<file path="src/rtl/math_eq_pkg.sv">
// Shared definitions for the equation solver (inverse of the evaluator
// q = ((1 + 3c)(a - b) - 4d) / 2).
// Width helpers take the operand width so parameterised instances stay
// consistent; the localparams give the widths for the default WIDTH of 8.
package math_eq_pkg;

  localparam int unsigned WIDTH_DEF = 8;

  function automatic int unsigned q_w_of(input int unsigned w);
    return 2 * w + 4;
  endfunction

  function automatic int unsigned num_w_of(input int unsigned w);
    return 2 * w + 6;
  endfunction

  function automatic int unsigned den_w_of(input int unsigned w);
    return w + 3;
  endfunction

  function automatic int unsigned a_w_of(input int unsigned w);
    return 2 * w + 7;
  endfunction

  localparam int unsigned Q_W   = q_w_of(WIDTH_DEF);
  localparam int unsigned NUM_W = num_w_of(WIDTH_DEF);
  localparam int unsigned DEN_W = den_w_of(WIDTH_DEF);
  localparam int unsigned A_W   = a_w_of(WIDTH_DEF);

  typedef enum logic [1:0] {
    IDLE,
    DIV,
    FIX,
    DONE
  } solver_state_t;

endpackage

</file>
<file path="src/rtl/math_equation_solver_div.sv">
// Unsigned restoring divider, one quotient bit per clock.
// Ports:
//   clk, rst_n          clock, asynchronous active-low reset
//   start               load dividend/divisor and begin (ignored state-wise while busy
//                       only by the caller; start always reloads)
//   dividend, divisor   unsigned operands (divisor must be non-zero)
//   busy                high while iterating
//   done                one-cycle pulse after the last iteration
//   quotient, remainder results, valid from done onwards until the next start
module seq_div_unsigned #(
  parameter int unsigned NUM_W = 22,
  parameter int unsigned DEN_W = 11
) (
  input  logic             clk,
  input  logic             rst_n,
  input  logic             start,
  input  logic [NUM_W-1:0] dividend,
  input  logic [DEN_W-1:0] divisor,
  output logic             busy,
  output logic             done,
  output logic [NUM_W-1:0] quotient,
  output logic [DEN_W-1:0] remainder
);

  localparam int unsigned CNT_W = $clog2(NUM_W + 1);

  // Dividend shifts out MSB-first while quotient bits shift in at the LSB,
  // so after NUM_W iterations this register holds the quotient.
  logic [NUM_W-1:0] dvd_r;
  logic [DEN_W-1:0] dvs_r;
  logic [DEN_W-1:0] rem_r;
  logic [CNT_W-1:0] cnt_r;
  logic             busy_r;
  logic             done_r;

  logic [DEN_W:0]   trial;
  logic [DEN_W:0]   diff;
  logic             fits;
  logic [DEN_W-1:0] rem_nxt;

  always_comb begin
    trial   = {rem_r, dvd_r[NUM_W-1]};
    diff    = trial - {1'b0, dvs_r};
    fits    = (trial >= {1'b0, dvs_r});
    // Either branch is below the divisor, so the top bit is always zero.
    rem_nxt = fits ? diff[DEN_W-1:0] : trial[DEN_W-1:0];
  end

  always_ff @(posedge clk or negedge rst_n) begin
    if (!rst_n) begin
      dvd_r  <= '0;
      dvs_r  <= '0;
      rem_r  <= '0;
      cnt_r  <= '0;
      busy_r <= 1'b0;
      done_r <= 1'b0;
    end else if (start) begin
      dvd_r  <= dividend;
      dvs_r  <= divisor;
      rem_r  <= '0;
      cnt_r  <= '0;
      busy_r <= 1'b1;
      done_r <= 1'b0;
    end else if (busy_r) begin
      dvd_r <= {dvd_r[NUM_W-2:0], fits};
      rem_r <= rem_nxt;
      cnt_r <= cnt_r + 1'b1;
      if (cnt_r == CNT_W'(NUM_W - 1)) begin
        busy_r <= 1'b0;
        done_r <= 1'b1;
      end
    end else begin
      done_r <= 1'b0;
    end
  end

  assign busy      = busy_r;
  assign done      = done_r;
  assign quotient  = dvd_r;
  assign remainder = rem_r;

endmodule

</file>
<file path="src/rtl/math_equation_solver.sv">
// Recovers a = b + trunc((2q + 4d) / (1 + 3c)) from an evaluator result q.
// Signs are stripped before an unsigned iterative divide and restored
// afterwards (truncation toward zero, remainder follows the numerator).
// Ports:
//   clk, rst_n        clock, asynchronous active-low reset
//   valid_i, ready_o  input handshake (ready_o high only when idle)
//   q, b, c, d        signed operands (q is 2*WIDTH+4 bits)
//   valid_o, ready_i  output handshake; outputs hold until transferred
//   a_o               signed recovered a (2*WIDTH+7 bits)
//   rem_o             signed division remainder (WIDTH+3 bits)
//   exact_o           remainder is zero
module math_equation_solver
  import math_eq_pkg::*;
#(
  parameter int unsigned WIDTH = 8
) (
  input  logic                 clk,
  input  logic                 rst_n,
  input  logic                 valid_i,
  output logic                 ready_o,
  input  logic [2*WIDTH+3:0]   q,
  input  logic [WIDTH-1:0]     b,
  input  logic [WIDTH-1:0]     c,
  input  logic [WIDTH-1:0]     d,
  output logic                 valid_o,
  input  logic                 ready_i,
  output logic [2*WIDTH+6:0]   a_o,
  output logic [WIDTH+2:0]     rem_o,
  output logic                 exact_o
);

  localparam int unsigned QW = q_w_of(WIDTH);
  localparam int unsigned NW = num_w_of(WIDTH);
  localparam int unsigned DW = den_w_of(WIDTH);
  localparam int unsigned AW = a_w_of(WIDTH);

  solver_state_t state, state_nxt;

  logic [NW-1:0] q_ext, d_ext, num, num_mag;
  logic [DW-1:0] c_ext, den, den_mag;
  logic          start;

  logic          div_busy, div_done;
  logic [NW-1:0] quot;
  logic [DW-1:0] rem;

  logic [WIDTH-1:0] b_r;
  logic             sign_q_r, sign_r_r;
  logic [AW-1:0]    a_r;
  logic [DW-1:0]    rem_r;
  logic             exact_r;

  logic [NW-1:0] quot_s;
  logic [AW-1:0] a_nxt;
  logic [DW-1:0] rem_s;

  // Operand formation: NUM = 2q + 4d, DEN = 1 + 3c, both sign-extended first.
  always_comb begin
    q_ext   = {{(NW-QW){q[QW-1]}}, q};
    d_ext   = {{(NW-WIDTH){d[WIDTH-1]}}, d};
    num     = (q_ext << 1) + (d_ext << 2);
    c_ext   = {{(DW-WIDTH){c[WIDTH-1]}}, c};
    den     = c_ext + (c_ext << 1) + DW'(1);
    num_mag = num[NW-1] ? -num : num;
    den_mag = den[DW-1] ? -den : den;
    start   = valid_i && (state == IDLE);
  end

  seq_div_unsigned #(
    .NUM_W(NW),
    .DEN_W(DW)
  ) u_div (
    .clk      (clk),
    .rst_n    (rst_n),
    .start    (start),
    .dividend (num_mag),
    .divisor  (den_mag),
    .busy     (div_busy),
    .done     (div_done),
    .quotient (quot),
    .remainder(rem)
  );

  always_ff @(posedge clk or negedge rst_n) begin
    if (!rst_n) begin
      state <= IDLE;
    end else begin
      state <= state_nxt;
    end
  end

  always_comb begin
    state_nxt = state;
    ready_o   = 1'b0;
    valid_o   = 1'b0;
    case (state)
      IDLE: begin
        ready_o = 1'b1;
        if (valid_i) state_nxt = DIV;
      end
      DIV: begin
        if (div_done && !div_busy) state_nxt = FIX;
      end
      FIX: begin
        state_nxt = DONE;
      end
      DONE: begin
        valid_o = 1'b1;
        if (ready_i) state_nxt = IDLE;
      end
      default: state_nxt = IDLE;
    endcase
  end

  // Sign restoration and the +b correction applied in FIX.
  always_comb begin
    quot_s = sign_q_r ? -quot : quot;
    rem_s  = sign_r_r ? -rem : rem;
    a_nxt  = {{(AW-WIDTH){b_r[WIDTH-1]}}, b_r} + {{(AW-NW){quot_s[NW-1]}}, quot_s};
  end

  always_ff @(posedge clk or negedge rst_n) begin
    if (!rst_n) begin
      b_r      <= '0;
      sign_q_r <= 1'b0;
      sign_r_r <= 1'b0;
      a_r      <= '0;
      rem_r    <= '0;
      exact_r  <= 1'b0;
    end else begin
      if (start) begin
        b_r      <= b;
        sign_q_r <= num[NW-1] ^ den[DW-1];
        sign_r_r <= num[NW-1];
      end
      if (state == FIX) begin
        a_r     <= a_nxt;
        rem_r   <= rem_s;
        exact_r <= (rem == '0);
      end
    end
  end

  assign a_o     = a_r;
  assign rem_o   = rem_r;
  assign exact_o = exact_r;

endmodule
</file>
<file path="config.mk">
export PLATFORM = asap7
export DESIGN_NAME = math_equation_solver
export DESIGN_NICKNAME = d
export VERILOG_FILES = /design/src/rtl/math_eq_pkg.sv /design/src/rtl/math_equation_solver_div.sv /design/src/rtl/math_equation_solver.sv
export SDC_FILE = /design/constraint.sdc
export NUM_CORES = 1
export LEC_CHECK = 0
export ABC_AREA = 1
export BUFFER_PORTS_ARGS = -buffer_cell BUFx2_ASAP7_75t_R
export CORE_ASPECT_RATIO = 1.25
export CORE_MARGIN = 2.5
export CORE_UTILIZATION = 50
export CORNER = WC
export DETAILED_ROUTE_END_ITERATION = 8
export PLACE_DENSITY_LB_ADDON = 0.3
export SLEW_MARGIN = 20
export SYNTH_ARGS = -nofsm -noshare
export SYNTH_HDL_FRONTEND = slang
export SYNTH_SLANG_ARGS = --single-unit
</file>
<file path="constraint.sdc">
# times in ps, capacitances in fF
create_clock -name clk -period 745 [get_ports clk]
set_input_delay 37.25 -clock clk [delete_from_list [all_inputs] [get_ports clk]]
set_output_delay 37.25 -clock clk [all_outputs]
set_load 0.5 [all_outputs]
</file>
==> results.sh, run 1 <==
export IMPL_status="finished clean"
export IMPL_drt_wl_total_um=2590
export IMPL_combPwrFrac_pct=76.0
export IMPL_wl_m3_um=1290
export IMPL_ys_types=44
export IMPL_switchingPower_w=0.000686
export IMPL_first_pass_iters=4
export IMPL_clock_latency_ps=102
export IMPL_die_x_um=20.1
export IMPL_finalNetCount=1479
export IMPL_pre_cts_ws_ps=4.68
export IMPL_ys_warn_count=1
export IMPL_slowest_delay_ps=116
export IMPL_num_antenna_cells=0
export IMPL_num_rows=69
export IMPL_drv_slew=0
export IMPL_startpoint_type="flop"
export IMPL_die_h_um=23.9
export IMPL_drt_initial_drc_count=204
export IMPL_worstReg2RegEnd="a_o[21]"
export IMPL_die_area_sq_um=480
export IMPL_crit_buf_inv=3
export IMPL_finish_utilization_pct=57.7
export IMPL_ys_ff_latch=96
export IMPL_power_density_nw_per_um2=8720
export IMPL_multi_input_area_sq_um=93.8
export IMPL_critPathTopFamily="compound AO/OA/AOI/OAI gates"
export IMPL_synthCells=1191
export IMPL_cts_buffers=9
export IMPL_slowest_stage="DFFASRHQNx1"
export IMPL_pwr_share_seq_pct=19.2
export IMPL_io_pins=85
export IMPL_viasPerCell=6.34
export IMPL_synthXorXnorAreaFrac_pct=11.1
export IMPL_tightest_slew_ps=237
export IMPL_p_int_w=0.000725
export IMPL_drive_above_1_share_pct=28.1
export IMPL_cts_buffer_depth=2
export IMPL_synthSimpleGateAreaFrac_pct=26.1
export IMPL_grt_pass1_vias=9182
export IMPL_crit_chain="BUFx2 > AOI21x1 > OAI21x1 > OA21x2 > INVx1 > FAx1 > FAx1 > NAND3x1 > INVx1 > AOI21x1 > OAI21x1 > AOI21x1 > OAI21x1 > NAND2x1 > AO21x1 > AND2x2 > FAx1 > AO21x1"
export IMPL_place_gp_congestion=0.557
export IMPL_swShare_pct=48.6
export IMPL_wl_per_cell_um=1.66
export IMPL_regToRegSetupSlack_ps=18
export IMPL_cts_root_buf="BUFx4"
export IMPL_synth_compound_area_share_pct=26.9
export IMPL_grt_max_degree=55
export IMPL_finalHoldViolCount=0
export IMPL_arrival_ps=804
export IMPL_grt_ovfl_total=0
export IMPL_layout_common_cells="INVx1, BUFx2, NOR2x1"
export IMPL_area_growth_pct=13.5
export IMPL_reg2reg_from="u_div.quotient[1]"
export IMPL_path_class="reg2reg"
export IMPL_core_sq_um=281
export IMPL_syn_area_sq_um=143
export IMPL_ant_nets=0
export IMPL_synth_avg_cell_area_sq_um=0.120
export IMPL_clockPowerShare_pct=4.9
export IMPL_p_leak_nw=1440
export IMPL_fill_cells=1558
export IMPL_synth_comb_area_leader="compound AO/OA/AOI/OAI gates"
export IMPL_initial_core_util_pct=50.9
export IMPL_period_share_pct=97.6
export IMPL_final_common_cell="INVx1"
export IMPL_grt_pass1_wl_um=4340
export IMPL_synth_area_top_cells="DFFASRHQNx1, OAI21x1, NOR2x1"
export IMPL_worstSetupEndpointType="flop"
export IMPL_cts_tree="done"
export IMPL_regArea_sq_um=36.4
export IMPL_portBuffers=84
export IMPL_worst_ir_drop_vdd_mv=3.17
export IMPL_m2_length_um=1060
export IMPL_fmax_mhz=1370
export IMPL_drc=0
export IMPL_relSlewSlack_pct=26.0
export IMPL_cts_sinks=96
export IMPL_drv_cap=0
export IMPL_setup_viol=0
export IMPL_num_vias=9912
export IMPL_synthDominantCellAreaShare_pct=25.5
export IMPL_grt_use_total_pct=6.67
export IMPL_yosys_area_share_adder_pct=1.61
export IMPL_dr_wl_m4_um=194
export IMPL_worstPathRequired_ps=821
export IMPL_htree_num_levels=3
export IMPL_crit_path_max_fanout=6
export IMPL_p_total_w=0.00141
export IMPL_synth_top_cell_by_area="DFFASRHQNx1"
export IMPL_ff2ff_path_depth=18
export IMPL_hpwl_um=2220
export IMPL_finalClockSkew_ps=9.05
export IMPL_worst_slack_ps=17.6
export IMPL_path_clk_slew_ps=45
export IMPL_period_needed_ps=727
export IMPL_hold_class="in2async"
export IMPL_yosysSeqAreaShare_pct=25.5
export IMPL_rsz0062_at_grt="yes"
cell usage after synthesis, drive strengths merged:
master	n
OR3	10
INV	208
FA	10
OA211	2
DFFASRHQN	96
NAND3	20
AO21	115
AOI21	74
NOR2	140
XOR2	72
OA21	25
AO22	13
NAND2	126
AO32	2
AND5	1
AO221	6
OAI22	2
OR4	3
OAI21	102
OA22	3
OR2	7
AOI22	5
XNOR2	26
TIEHI	1
AND4	2
AOI211	4
MAJ	2
AND2	49
NOR3	4
AND3	23
BUF	38
logic make-up after synthesis:
logic type | Yosys count
and+or+nand+nor | 385
AOI/OAI and AO/OA | 353
buffers and inverters | 246
xor gates and xnor gates | 98
DFF | 96
adders and majority gates | 12
other | 1
registers in the layout, indices dropped and copies added (netlist names):
| register | flops |
|---|---|
| u_div.cnt_r | 5 |
| sign_r_r | 1 |
| u_div.dvs_r | 9 |
| b_r | 8 |
| state | 2 |
| sign_q_r | 1 |
| u_div.done | 1 |
| u_div.busy | 1 |
| u_div.remainder | 11 |
| exact_o | 1 |
| a_o | 23 |
| rem_o | 11 |
| u_div.quotient | 22 |
worst max-delay path by stage:
stage                      startpoint  endpoint  slack, ps  cells past startpoint
floorplan                    sign_q_r   a_o[21]          2                     18
global placement    u_div.quotient[1]   a_o[21]         17                     17
detailed placement  u_div.quotient[1]   a_o[21]          5                     17
CTS                 u_div.quotient[1]   a_o[21]        0.4                     17
global route        u_div.quotient[1]   a_o[21]        -15                     19
finish              u_div.quotient[1]   a_o[21]         18                     18
cell type report:
type | instances | share of cell area, %
sequential | 96 | 22.5
clock inverter | 6 | 0.639
inverter | 208 | 5.73
tap | 138 | 2.48
timing repair buffer | 162 | 7.51
clock buffer | 10 | 0.675
multi-input combinational | 848 | 57.9
tie | 96 | 2.59
timing repair:
item / 4_1_cts / 5_1_grt
setup buffers: 0 / 17
hold buffers: 29 / 1
setup endpoints to repair: 0 / 6
hold endpoints to repair: 56 / 1
worst min-delay path, stage by stage:
cell and delay (ps):
BUFx2 19, BUFx2 23, BUFx4 34, BUFx6f 43
metrics by stage:
| stage | hold WS [ps] | setup TNS [ps] | std cells | area, sq um |
|---|---|---|---|---|
| final | 3.87 | 0 | 1564 | 162 |
| after global routing | 3.81 | -22.3 | 1564 | 162 |
| after CTS | 1.84 | 0 | 1546 | 160 |
| after detailed placement | 74.1 | 0 | 1501 | 156 |
| after global placement | 73.5 | 0 | 1501 | 156 |
| after floorplan | 9.00 | 0 | 1286 | 147 |
routing by layer:
metal  track usage, %  share of wire (%)  up-vias
M1                  -                  -     4135
M2               15.4                 41     5381
M3               13.7                 50      358
M4               1.68                7.5       38
M5               1.41                1.9        0
M6                  0                  0        0
M7                  0                  0        -
power by group through the flow:
stage	registers, W	logic (W)	clock network, W
finish	0.000271	0.00107	0.0000686
global route	0.000276	0.00114	0.0000740
CTS	0.000271	0.00106	0.0000701
detailed placement	0.000275	0.00106	0
global placement	0.000274	0.00105	0
floorplan	0.000264	0.000948	0
No activity file was read; power rests on OpenSTA's default activity.
==> run 2, diff against run 1 <==
--- a/config.mk
+++ b/config.mk
@@ -12,6 +12,9 @@
 export CORE_UTILIZATION = 50
 export CORNER = WC
 export DETAILED_ROUTE_END_ITERATION = 8
+export GPL_ROUTABILITY_DRIVEN = 0
+export GPL_TIMING_DRIVEN = 0
+export HOLD_SLACK_MARGIN = 5.0
 export PLACE_DENSITY_LB_ADDON = 0.3
 export SLEW_MARGIN = 20
 export SYNTH_ARGS = -nofsm -noshare
==> results.sh, run 2 (synthesis gave the netlist of run 1 again) <==
export IMPL_drv_slew=0
export IMPL_worstPathRequired_ps=823
export IMPL_cp_endpoint="a_o[21]"
export IMPL_die_h_um=23.9
export IMPL_worst_slack_ps=10.9
export IMPL_drc=0
export IMPL_crit_cells=17
export IMPL_hold_class="in2reg"
export IMPL_clock_latency_ps=99
export IMPL_area_growth_pct=14.5
export IMPL_dp_cells=1510
export IMPL_num_antenna_cells=0
export IMPL_die_x_um=20.1
export IMPL_relSlewSlack_pct=41.2
export IMPL_period_share_pct=98.5
export IMPL_critPathTopFamily="simple AND/OR/NAND/NOR gates"
export IMPL_drive_above_1_share_pct=28.7
export IMPL_p_int_w=0.000735
export IMPL_tns_ps=0
export IMPL_power_density_nw_per_um2=8730
export IMPL_cts_tree="done"
export IMPL_final_common_cell="INVx1"
export IMPL_drt_wl_total_um=2750
export IMPL_period_needed_ps=734
export IMPL_cts_buffer_depth=2
export IMPL_regToRegSetupSlack_ps=11
export IMPL_crit_buf_inv=3
export IMPL_worst_ir_drop_vdd_mv=2.87
export IMPL_switchingPower_w=0.000691
export IMPL_drv_cap=0
export IMPL_io_pins=85
export IMPL_die_area_sq_um=480
export IMPL_ff2ff_path_depth=17
export IMPL_layout_common_cells="INVx1, BUFx2, NOR2x1"
export IMPL_initial_core_util_pct=50.9
export IMPL_crit_chain="BUFx12f > NAND2x2 > NOR2x2 > NAND2x2 > OAI21x1 > XOR2x2 > XOR2x2 > INVx2 > NOR2x1 > AND2x2 > NAND2x2 > INVx2 > NAND2x1 > AO21x1 > AND2x2 > FAx1 > AO21x1"
export IMPL_cts_root_buf="BUFx4"
export IMPL_crit_path_max_fanout=9
export IMPL_hpwl_um=2390
export IMPL_tightest_slew_ps=188
export IMPL_finish_utilization_pct=58.2
export IMPL_setup_viol=0
export IMPL_first_pass_iters=4
export IMPL_core_sq_um=281
export IMPL_drt_initial_drc_count=189
export IMPL_worstReg2RegEnd="a_o[21]"
export IMPL_startpoint_type="flop"
export IMPL_rsz0062_at_grt="yes"
export IMPL_status="finished clean"
export IMPL_largest_reg_flops=23
export IMPL_slowest_stage="DFFASRHQNx1"
export IMPL_wl_per_cell_um=1.74
export IMPL_pre_cts_ws_ps=-110
export IMPL_cts_sinks=96
export IMPL_fill_cells=1643
export IMPL_cts_buffers=9
export IMPL_finalClockSkew_ps=8.21
export IMPL_viasPerCell=6.38
export IMPL_path_class="reg2reg"
export IMPL_arrival_ps=812
export IMPL_path_clk_slew_ps=44
export IMPL_p_leak_nw=1490
export IMPL_num_vias=10100
export IMPL_p_total_w=0.00143
export IMPL_grt_pass1_vias=9475
export IMPL_portBuffers=84
export IMPL_fmax_mhz=1360
export IMPL_cp_common_cell="NAND2x2"
export IMPL_pwr_share_seq_pct=18.8
export IMPL_startpoint="u_div.quotient[0]"
export IMPL_clockPowerShare_pct=4.5
export IMPL_ant_nets=0
export IMPL_finalHoldViolCount=0
export IMPL_grt_pass1_wl_um=4510
export IMPL_grt_ovfl_total=0
export IMPL_swShare_pct=48.4
export IMPL_reg2reg_from="u_div.quotient[0]"
export IMPL_htree_num_levels=3
export IMPL_combPwrFrac_pct=76.7
export IMPL_slowest_delay_ps=111
export IMPL_fin_cells=1579
export IMPL_finalNetCount=1495
export IMPL_grt_max_degree=38
export IMPL_worstSetupEndpointType="flop"
export IMPL_num_rows=69
export IMPL_grt_use_total_pct=7.07
[run 2: how the worst min path moves through the flow]
stage          slack, ps  endpoint  cells after the start  startpoint
4_1_cts                8  sign_q_r                      3        c[7]
2_1_floorplan          9    a_o[0]                      0       rst_n
6_report              10  sign_q_r                      3        c[7]
5_1_grt                5  sign_q_r                      3        c[7]
3_5_place_dp          56    a_o[6]                      1       rst_n
3_3_place_gp          74    b_r[3]                      2        b[3]
[run 2: worst register-to-register path, delay by kind of cell (launching register included)]
family,cells,stage delay [ps]
buf+inv,3,71
fa+ha+maj,1,61
flops,1,111
simple gates,8,255
xor+xnor,2,118
compound gates,3,97
[run 2: routing by layer]
metal  track usage (%)  vias to the layer above  routed length (um)
M6                   0                        0                   0
M1                   -                     4165                   -
M2                15.2                     5524                1060
M3                15.4                      342                1430
M7                   0                        -                   0
M5                1.61                        2                  57
M4                1.87                       40                 201
[run 2: per-stage QoR]
stage,instance area (sq um),hold WS (ps)
3_5_place_dp,158,55.8
4_1_cts,162,7.96
3_3_place_gp,157,73.5
6_report,163,9.69
2_1_floorplan,147,9.00
5_1_grt,163,5.10
[run 2: area by class of cell]
type	count	area [sq um]	share of cell area [%]
multi-input combinational	848	93.7	57.3
sequential	96	36.4	22.3
timing repair buffer	141	10.9	6.68
inverter	208	9.27	5.67
tie	96	4.20	2.57
tap	138	4.02	2.46
buffer	37	3.48	2.13
clock buffer	11	1.17	0.713
clock inverter	4	0.365	0.223
[run 2: power by group through the flow]
| stage | Sequential, W | Clock, W | Combinational (W) |
|---|---|---|---|
| final | 0.000268 | 0.0000647 | 0.00109 |
| after global routing | 0.000273 | 0.0000687 | 0.00116 |
| after CTS | 0.000269 | 0.0000652 | 0.00109 |
| after detailed placement | 0.000273 | 0 | 0.00107 |
| after global placement | 0.000272 | 0 | 0.00106 |
| after floorplan | 0.000264 | 0 | 0.000948 |
[run 2: timing repair]
action                     4_1_cts  5_1_grt
setup buffers                    7       16
pin swaps                        2        6
gates resized for setup          6        1
gates cloned                     0        1
hold endpoints to repair        51        0
setup endpoints to repair        7       10
hold buffers                    31        0
==> run 3, diff against run 2 <==
--- a/config.mk
+++ b/config.mk
@@ -19,4 +19,6 @@
 export SLEW_MARGIN = 20
 export SYNTH_ARGS = -nofsm -noshare
 export SYNTH_HDL_FRONTEND = slang
+export SYNTH_HIERARCHICAL = 1
+export SYNTH_MINIMUM_KEEP_SIZE = 0
 export SYNTH_SLANG_ARGS = --single-unit
==> results.sh, run 3 <==
export IMPL_die_h_um=24.3
export IMPL_cts_buffer_depth=2
export IMPL_drt_wl_total_um=2780
export IMPL_ant_nets=0
export IMPL_tns_ps=0
export IMPL_layout_common_cells="INVx1, BUFx2, NOR2x1"
export IMPL_cts_buffers=9
export IMPL_worst_ir_drop_vdd_mv=0.731
export IMPL_cts_tree="done"
export IMPL_area_growth_pct=14.9
export IMPL_die_area_sq_um=495
export IMPL_wl_per_cell_um=1.69
export IMPL_worstPathRequired_ps=819
export IMPL_num_antenna_cells=0
export IMPL_period_needed_ps=739
export IMPL_period_share_pct=99.1
export IMPL_first_pass_iters=3
export IMPL_worstSetupEndpointType="flop"
export IMPL_fmax_mhz=1350
export IMPL_synth_avg_cell_area_sq_um=0.119
export IMPL_drv_cap=0
export IMPL_synthDominantCellAreaShare_pct=25.0
export IMPL_viasPerCell=6.28
export IMPL_synthCells=1250
export IMPL_initial_core_util_pct=51.2
export IMPL_status="finished clean"
export IMPL_synthXorXnorAreaFrac_pct=12.9
export IMPL_finalHoldViolCount=0
export IMPL_grt_use_total_pct=6.80
export IMPL_synth_comb_area_leader="simple AND/OR/NAND/NOR gates"
export IMPL_finalNetCount=1560
export IMPL_cts_root_buf="BUFx4"
export IMPL_rsz0062_at_grt="yes"
export IMPL_synthSimpleGateAreaFrac_pct=25.7
export IMPL_drive_above_1_share_pct=27.6
export IMPL_m2_length_um=1110
export IMPL_finalClockSkew_ps=9.79
export IMPL_dr_wl_m4_um=223
export IMPL_yosysSeqAreaShare_pct=25.0
export IMPL_setup_viol=0
export IMPL_core_sq_um=290
export IMPL_htree_num_levels=3
export IMPL_synthArstFlopShare_pct=100
export IMPL_drc=0
export IMPL_tightest_slew_ps=161
export IMPL_num_vias=10400
export IMPL_hold_class="in2reg"
export IMPL_yosys_area_share_adder_pct=1.33
export IMPL_whs_ps=11.5
export IMPL_die_x_um=20.4
export IMPL_synth_top_cell_by_area="DFFASRHQNx1"
export IMPL_wl_m3_um=1410
export IMPL_synthTopCellsByCount="INVx1, NOR2x1, NAND2x1"
export IMPL_grt_max_degree=39
export IMPL_p_leak_nw=2300
export IMPL_largest_reg_flops=23
export IMPL_arrival_ps=813
export IMPL_p_total_w=0.000218
export IMPL_synth_most_common_cell="INVx1"
export IMPL_relSlewSlack_pct=49.7
export IMPL_ys_flop_type="DFFASRHQNx1"
export IMPL_startpoint_type="flop"
export IMPL_fill_cells=1670
export IMPL_num_rows=70
export IMPL_clock_latency_ps=102
export IMPL_ys_ff_latch=98
export IMPL_drt_initial_drc_count=175
export IMPL_path_class="reg2reg"
export IMPL_grt_pass1_vias=9482
export IMPL_io_pins=85
export IMPL_grt_ovfl_total=0
export IMPL_drv_slew=0
export IMPL_syn_area_sq_um=148
export IMPL_crit_path_max_fanout=5
export IMPL_synth_compound_area_share_pct=25.3
export IMPL_grt_pass1_wl_um=4530
export IMPL_ys_types=43
export IMPL_synth_area_top_cells="DFFASRHQNx1, NOR2x1, XOR2x2"
export IMPL_final_common_cell="INVx1"
export IMPL_power_density_nw_per_um2=1280
export IMPL_ys_warn_count=33
export IMPL_cts_sinks=98
export IMPL_portBuffers=84
export IMPL_path_clk_slew_ps=49
export IMPL_hpwl_um=2360
-- run 3: changes by cell type after synthesis, sizes merged, moves of 6 or more --
cell,before,now
XNOR2,26,33
AND2,49,29
OA21,25,18
OAI21,102,95
XOR2,72,86
AO221,6,0
BUF,38,45
INV,208,228
AO22,13,22
NOR2,140,173
NOR3,4,13
AOI21,74,82
-- run 3: critical path, stage by stage (launching register included) --
cell	delay, ps
DFFASRHQNx1	95
INVx2	20
BUFx6f	32
NOR2x1	38
NAND2x1	24
OAI21x1	45
AND3x1	71
NAND2x1	21
XOR2x2	57
XOR2x2	46
INVx1	30
OR3x1	31
AND3x1	42
OAI21x1	29
FAx1	75
NOR2x1	24
AO21x1	29
-- run 3: final cells by class --
class	count	area, sq um	share of cell area [%]
flip-flops and latches	98	37.1	21.8
clock buffers	9	0.919	0.539
tie cells	102	4.46	2.62
plain buffers	44	4.30	2.52
inverters	228	10.2	6.01
clock inverters	7	1.27	0.744
repair buffers	144	11.1	6.53
well taps	140	4.08	2.39
multi-input cells	876	96.9	56.9
-- run 3: cells by family after synthesis --
kind of cell | count (synthesis)
compound gates | 347
simple gates | 400
flops | 98
fa+ha+maj | 10
buf+inv | 273
other cells | 3
xor+xnor | 119
-- run 3: report_power, final --
part | leakage (nW) | switching, W | internal, W
Clock | 30.1 | 0.0000480 | 0.0000234
Sequential | 217 | 0 | 0.0000775
Combinational | 2050 | 0.0000334 | 0.0000338
-- run 3: per-stage QoR --
stage / utilization (%) / setup slack [ps] / instances / cell area, sq um
finish: 58.8 / 6.42 / 1648 / 171
global route: 58.8 / -30.8 / 1648 / 171
CTS: 58.3 / 2.14 / 1631 / 169
detailed placement: 56.5 / -90.4 / 1575 / 164
global placement: 56.3 / -80.9 / 1573 / 163
floorplan: - / -16.9 / 1349 / 153
-- run 3: final timing paths --
check | start | to | slack, ps | depth (start not counted)
setup reg to reg | u_div/quotient[4] | a_o[21] | 6 | 16
min in group asynchronous | rst_n | rem_o[3] | 19 | 5
hold reg to reg | a_o[3] | a_o[3] | 82 | 1
setup / recovery | u_div/quotient[4] | a_o[21] | 6 | 16
max in group asynchronous | rst_n | u_div/dvs_r[2] | 636 | 5
hold / removal | valid_i | state[0] | 11 | 5
-- run 3: routing by layer --
metal | vias up | part of all wire [%] | global-route usage [%]
M1 | 4319 | - | -
M2 | 5632 | 40 | 15.6
M3 | 374 | 51 | 14.1
M4 | 25 | 8.0 | 1.92
M5 | 0 | 1.4 | 1.20
M6 | 0 | 0 | 0
M7 | - | 0 | 0
-- run 3: timing repair --
action,4_1_cts,5_1_grt
cloned,0,0
pin swaps,12,12
setup endpoints to repair,2,1
hold buffers,27,3
resized for setup,7,4
hold endpoints to repair,110,3
setup buffers,13,15
